File: src/rtl/mc_control_fsm.sv
// Multi-cycle MIPS control sequencer: FETCH/DECODE/EXEC/MEM/WB/BRANCH plus TRAP and ERR,
// with a memory wait timeout. Define ILLEGAL_TRAP_EN to trap illegal instructions.
module mc_control_fsm #(
    parameter int WAIT_LIMIT = 15,
    parameter int WAIT_W     = 4
) (
    input  logic       clk,
    input  logic       reset,
    input  logic [5:0] opcode,
    input  logic [5:0] function_code,
    input  logic       zero,
    input  logic       mem_ready,
    output logic       pc_write,
    output logic       ir_write,
    output logic       mem_read,
    output logic       mem_write,
    output logic       i_or_d,
    output logic       reg_write,
    output logic       reg_dst,
    output logic       mem_to_reg,
    output logic       alu_src_a,
    output logic [1:0] alu_src_b,
    output logic [2:0] ALUop,
    output logic [1:0] pc_src,
    output logic [2:0] state,
    output logic       bus_error,
    output logic       illegal
);

    typedef enum logic [2:0] {
        S_FETCH  = 3'd0,
        S_DECODE = 3'd1,
        S_EXEC   = 3'd2,
        S_MEM    = 3'd3,
        S_WB     = 3'd4,
        S_BRANCH = 3'd5,
        S_TRAP   = 3'd6,
        S_ERR    = 3'd7
    } state_t;

    localparam logic [5:0] OP_R    = 6'b000000;
    localparam logic [5:0] OP_ADDI = 6'b000010;
    localparam logic [5:0] OP_SUBI = 6'b000011;
    localparam logic [5:0] OP_ANDI = 6'b000100;
    localparam logic [5:0] OP_ORI  = 6'b000101;
    localparam logic [5:0] OP_BEQ  = 6'b000110;
    localparam logic [5:0] OP_SLTI = 6'b000111;
    localparam logic [5:0] OP_BNE  = 6'b001001;
    localparam logic [5:0] OP_J    = 6'b010000;
    localparam logic [5:0] OP_LB   = 6'b100000;
    localparam logic [5:0] OP_LW   = 6'b100011;
    localparam logic [5:0] OP_SB   = 6'b101000;
    localparam logic [5:0] OP_SW   = 6'b101011;
    localparam logic [5:0] FN_JR   = 6'b001000;

    localparam logic [WAIT_W-1:0] LIMIT      = WAIT_W'(WAIT_LIMIT);
    localparam bit                TIMEOUT_EN = (WAIT_LIMIT != 0);

    state_t            state_q, state_d;
    logic [WAIT_W-1:0] wait_q, wait_d;

    logic is_r, is_jr, is_imm, is_load, is_store, is_beq, is_bne, is_j;
    logic r_fn_legal, bad_instr, limit_hit;
    logic [2:0] imm_aluop;

    always_ff @(posedge clk) begin
        if (reset) begin
            state_q <= S_FETCH;
            wait_q  <= '0;
        end else begin
            state_q <= state_d;
            wait_q  <= wait_d;
        end
    end

    always_comb begin
        is_r       = (opcode == OP_R);
        is_jr      = is_r && (function_code == FN_JR);
        is_load    = (opcode == OP_LB) || (opcode == OP_LW);
        is_store   = (opcode == OP_SB) || (opcode == OP_SW);
        is_beq     = (opcode == OP_BEQ);
        is_bne     = (opcode == OP_BNE);
        is_j       = (opcode == OP_J);
        is_imm     = 1'b1;
        imm_aluop  = 3'b101;
        case (opcode)
            OP_ADDI: imm_aluop = 3'b101;
            OP_SUBI: imm_aluop = 3'b110;
            OP_ANDI: imm_aluop = 3'b000;
            OP_ORI:  imm_aluop = 3'b001;
            OP_SLTI: imm_aluop = 3'b100;
            default: is_imm    = 1'b0;
        endcase
        r_fn_legal = (function_code == 6'b000010) || (function_code == 6'b000011) ||
                     (function_code == 6'b000100) || (function_code == 6'b000101) ||
                     (function_code == 6'b000111) || (function_code == FN_JR);
        bad_instr  = !(is_r || is_imm || is_load || is_store || is_beq || is_bne || is_j) ||
                     (is_r && !r_fn_legal);
        limit_hit  = TIMEOUT_EN && (wait_q == LIMIT);
    end

    always_comb begin
        state_d    = state_q;
        pc_write   = 1'b0;
        ir_write   = 1'b0;
        mem_read   = 1'b0;
        mem_write  = 1'b0;
        i_or_d     = 1'b0;
        reg_write  = 1'b0;
        reg_dst    = 1'b0;
        mem_to_reg = 1'b0;
        alu_src_a  = 1'b0;
        alu_src_b  = 2'b00;
        ALUop      = 3'b000;
        pc_src     = 2'b00;
        bus_error  = 1'b0;
        illegal    = 1'b0;

        case (state_q)
            S_FETCH: begin
                mem_read  = 1'b1;
                alu_src_b = 2'b01;
                ALUop     = 3'b101;
                if (mem_ready) begin
                    ir_write = 1'b1;
                    pc_write = 1'b1;
                    state_d  = S_DECODE;
                end else if (limit_hit) begin
                    state_d = S_ERR;
                end
            end
            S_DECODE: begin
                ALUop     = 3'b101;
                alu_src_b = 2'b11;
                if (is_j) begin
                    pc_write = 1'b1;
                    pc_src   = 2'b10;
                    state_d  = S_FETCH;
                end else if (is_beq || is_bne) begin
                    state_d = S_BRANCH;
                end else if (bad_instr) begin
`ifdef ILLEGAL_TRAP_EN
                    state_d = S_TRAP;
`else
                    state_d = S_FETCH;
`endif
                end else begin
                    state_d = S_EXEC;
                end
            end
            S_EXEC: begin
                if (is_r) begin
                    alu_src_a = 1'b1;
                    alu_src_b = 2'b00;
                    ALUop     = 3'b111;
                    if (is_jr) begin
                        pc_write = 1'b1;
                        pc_src   = 2'b11;
                        state_d  = S_FETCH;
                    end else begin
                        state_d = S_WB;
                    end
                end else if (is_imm) begin
                    alu_src_b = 2'b10;
                    ALUop     = imm_aluop;
                    state_d   = S_WB;
                end else begin
                    alu_src_b = 2'b10;
                    ALUop     = 3'b101;
                    state_d   = S_MEM;
                end
            end
            S_MEM: begin
                i_or_d    = 1'b1;
                mem_read  = is_load;
                mem_write = is_store;
                if (mem_ready) begin
                    state_d = is_load ? S_WB : S_FETCH;
                end else if (limit_hit) begin
                    state_d = S_ERR;
                end
            end
            S_WB: begin
                reg_write  = 1'b1;
                reg_dst    = is_r;
                mem_to_reg = is_load;
                state_d    = S_FETCH;
            end
            S_BRANCH: begin
                alu_src_a = 1'b1;
                alu_src_b = 2'b00;
                ALUop     = 3'b110;
                pc_src    = 2'b01;
                pc_write  = is_beq ? zero : ~zero;
                state_d   = S_FETCH;
            end
            S_TRAP: begin
`ifdef ILLEGAL_TRAP_EN
                illegal = 1'b1;
`endif
            end
            S_ERR: begin
                bus_error = 1'b1;
            end
        endcase

        // The counter only measures consecutive stalls within one memory-facing state.
        if (state_d != state_q) begin
            wait_d = '0;
        end else if ((state_q == S_FETCH || state_q == S_MEM) && !mem_ready && wait_q != LIMIT) begin
            wait_d = wait_q + 1'b1;
        end else begin
            wait_d = wait_q;
        end

        state = state_q;
        // Reset kills every strobe combinationally so an aborted access never writes.
        if (reset) begin
            state      = S_FETCH;
            pc_write   = 1'b0;
            ir_write   = 1'b0;
            mem_read   = 1'b0;
            mem_write  = 1'b0;
            i_or_d     = 1'b0;
            reg_write  = 1'b0;
            reg_dst    = 1'b0;
            mem_to_reg = 1'b0;
            alu_src_a  = 1'b0;
            alu_src_b  = 2'b00;
            ALUop      = 3'b000;
            pc_src     = 2'b00;
            bus_error  = 1'b0;
            illegal    = 1'b0;
        end
    end

endmodule
File: config.mk
export PLATFORM = ihp-sg13g2
export DESIGN_NAME = mc_control_fsm
export DESIGN_NICKNAME = d
export VERILOG_FILES = /design/src/rtl/mc_control_fsm.sv
export SDC_FILE = /design/constraint.sdc
export NUM_CORES = 1
export LEC_CHECK = 0
export ABC_AREA = 1
export BUFFER_PORTS_ARGS = -buffer_cell sg13g2_buf_2
export CAP_MARGIN = 20
export CORE_AREA = 22 22 85 88
export DETAILED_ROUTE_END_ITERATION = 8
export DIE_AREA = 0 0 107 110
export PLACE_DENSITY = 0.69
export SLEW_MARGIN = 20
export SYNTH_ARGS = -nofsm -noshare
export SYNTH_HDL_FRONTEND = slang
export SYNTH_SLANG_ARGS = --single-unit
export TNS_END_PERCENT = 100
File: constraint.sdc
create_clock -name clk -period 1.2 [get_ports clk]
set_clock_uncertainty 0.2 [all_clocks]
set_input_delay 0.12 -clock clk [delete_from_list [all_inputs] [get_ports clk]]
set_output_delay 0.12 -clock clk [all_outputs]
set_load 0.005 [all_outputs]
==> impl_metrics.env <==
export IMPL_period_share_pct=115
export IMPL_drcViolationCount=0
export IMPL_dp_slack_ns=-0.216
export IMPL_critPathCaptureType="flip-flop"
export IMPL_die_x_microns=107
export IMPL_yosysWarnings=1
export IMPL_worstReg2RegEnd="wait_q[2]"
export IMPL_cts_tree="done"
export IMPL_num_io_pins=37
export IMPL_numClockSinks=7
export IMPL_yosys_cell_types_count=26
export IMPL_status="complete, but fails checks"
export IMPL_drt_pass1_iterations=4
export IMPL_dp_hpwl_microns=4090
export IMPL_synth_ff_type="dfrbpq_1"
export IMPL_maxCapViolations=0
export IMPL_numCtsBuffers=3
export IMPL_synth_comb_area_leader="simple AND/OR/NAND/NOR gates"
export IMPL_utilization_pct=68.7
export IMPL_yosysSeqAreaShare_pct=21.4
export IMPL_cts_root_buf="buf_2"
export IMPL_initialDrtViolationCount=101
export IMPL_yosysMostFrequentCell="nor2_1"
export IMPL_grt_start_max_net_pins=9
export IMPL_yosys_area_top_type="dfrbpq_1"
export IMPL_port_buffers=35
export IMPL_dpl_cell_area_sq_um=2430
export IMPL_p_leak_nw=94.5
export IMPL_wl_microns=5270
export IMPL_clkTransAtPathRegs_ns=0.05
export IMPL_groute_usage_overall_pct=6.07
export IMPL_path_class="flip-flop to flip-flop"
export IMPL_clk_insertion_delay_late_ns=0.15
export IMPL_ctsHoldBuffers=0
export IMPL_max_freq_mhz=723
export IMPL_rr_worst_depth=10
export IMPL_syn_area_per_cell_sq_um=10.1
export IMPL_synthSimpleGateAreaFrac_pct=55.0
export IMPL_worst_pin_slew_ns=0.173
export IMPL_fp_dieH_microns=110
export IMPL_place_inst=263
export IMPL_hold_path_depth=3
export IMPL_hold_viol=0
export IMPL_place_congestion=0.509
export IMPL_final_area_sq_um=2780
export IMPL_dr_wl_metal4_microns=145
export IMPL_vias=1409
export IMPL_setup_worst_path_start_class="flip-flop"
export IMPL_final_cells=288
export IMPL_layout_setup_ws_ns=-0.182
export IMPL_hp_class="input pin to flip-flop"
export IMPL_fillers=227
export IMPL_grt_overflow=0
export IMPL_worstPathArrival_ns=1.21
export IMPL_drive_above_1_share_pct=31.6
export IMPL_nets=305
export IMPL_reg2reg_from="state_q[1]"
export IMPL_violations="setup timing"
export IMPL_wl_metal3_microns=2010
export IMPL_core_area_sq_um=4040
export IMPL_yosys_top_cells_count="36 x nor2_1, 25 x nand2_1, 20 x inv_1"
export IMPL_initial_core_util_pct=39.6
export IMPL_metal2_length_microns=3120
export IMPL_cp_data_required_time_ns=1.02
export IMPL_die_area_sq_um=11800
export IMPL_ir_worst_vdd_uv=4380
export IMPL_p_per_area_nw_per_um2=229
export IMPL_finalSetupViolations=21
export IMPL_setup_tns_final_ns=-2.52
export IMPL_grt_pass1_vias=1333
export IMPL_worstPathMaxFanout=4
export IMPL_rsz0062_at_grt="true"
export IMPL_synth_seq_cells=7
export IMPL_antenna_found_initial=0
export IMPL_synth_xor_area_share_pct=3.63
export IMPL_whs_ns=0.133
export IMPL_r2r_setup_slack_ns=-0.18
export IMPL_synthTopCellsByArea="dfrbpq_1 21%, nor2_1 16%, nand2_1 11%"
export IMPL_clockBufferDepth=2
export IMPL_hold_end="state_q[1]"
export IMPL_power_mw=0.635
export IMPL_grt_pass1_wl_microns=7960
export IMPL_wl_per_cell_microns=18.3
export IMPL_synth_area_mux_share_pct=0
export IMPL_vias_per_cell=4.89
export IMPL_syn2layout_area_growth_pct=73.6
export IMPL_fin_crit_ns=1.38
export IMPL_detail_route_antenna_nets=0
export IMPL_tap_cells=0
export IMPL_synth_top_area_share_pct=21.4
export IMPL_fp_row_count=17
export IMPL_min_delay_start="reset"
export IMPL_h_tree_depth=1
export IMPL_synthesis_instances=159
export IMPL_synth_area_sq_um=1600
export IMPL_maxSlewHeadroom_pct=93.1
export IMPL_synth_compound_area_share_pct=10.4
export IMPL_diodes=0
export IMPL_drv_fanout=0
export IMPL_final_max_slew_violation_count=0
## logic make-up (layout without fill, tap and decap cells)
family / after synthesis / after routing
and+or+nand+nor: 105 / 105
buffers and inverters: 24 / 147
AOI/OAI and AO/OA: 17 / 17
DFF: 7 / 7
xor gates and xnor gates: 4 / 4
other: 2 / 8
## routing by layer
metal,vias to the layer above,part of all wire (%),global-route usage [%]
Metal3,32,38,8.31
Metal5,-,0,0
Metal2,621,59,17.0
Metal1,756,-,-
Metal4,0,2.7,0
## sequential cells by signal (all words and copies together), names as in the netlist
register and flops:
wait_q 4, state_q 3
## cells in the final DEF, fill, tap and decap left out
master,Yosys,routed
a21oi_2,0,2
nand2_2,3,9
xor2_1,1,1
dfrbpq_1,7,4
nand2b_1,1,1
inv_2,2,3
buf_1,2,75
o21ai_1,8,8
nand3b_1,2,2
buf_2,0,46
nand2_1,25,19
nor3_2,1,2
buf_8,0,2
tiehi,1,7
inv_1,20,18
nor2b_1,11,11
and2_1,1,1
a221oi_1,1,1
a21oi_1,6,4
buf_4,0,1
inv_4,0,2
nand3_1,15,15
nand4_1,1,1
xnor2_1,3,3
nor2_2,6,20
nor4_2,0,1
tielo,1,1
dfrbpq_2,0,3
and3_1,1,1
a21o_1,2,2
nor2_1,36,22
## cell type report
| class | instances | area (sq um) | area share [%] |
|---|---|---|---|
| tie cells | 8 | 58.1 | 2.09 |
| repair buffers | 121 | 996 | 35.9 |
| multi-input cells | 126 | 1210 | 43.4 |
| clock buffers | 3 | 27.2 | 0.980 |
| flip-flops and latches | 7 | 348 | 12.5 |
| clock inverters | 1 | 5.44 | 0.196 |
| inverters | 22 | 136 | 4.90 |
## repair_timing
action,in CTS,in global routing
pin swaps,15,15
endpoints found under the setup margin,21,24
setup buffers,11,16
gates resized for setup,18,22
## power by group
part / switching, mW / internal (mW) / total (mW)
Clock: 0.0540 / 0.0518 / 0.106
Sequential: 0.00414 / 0.325 / 0.329
Combinational: 0.104 / 0.0966 / 0.200
## worst max-delay path by stage
stage	from	endpoint	slack, ns	cells past startpoint
floorplan	opcode[5]	wait_q[0]	-0.02	11
global placement	opcode[1]	wait_q[0]	-0.17	12
detailed placement	opcode[2]	wait_q[2]	-0.22	13
CTS	state_q[1]	pc_write	-0.14	9
global route	state_q[1]	wait_q[1]	-0.28	10
finish	state_q[1]	wait_q[2]	-0.18	10
## worst max-delay path, cell delays in order, from the launching register on
cell and delay [ns]:
dfrbpq_2 0.21, buf_2 0.08, nor3_2 0.15, inv_1 0.06, o21ai_1 0.11, nor2_2 0.06
nand2_1 0.05, nand2_1 0.05, nand2_1 0.04, nand3_1 0.16, nor2b_1 0.08
Power figures use the tool's default switching activity.
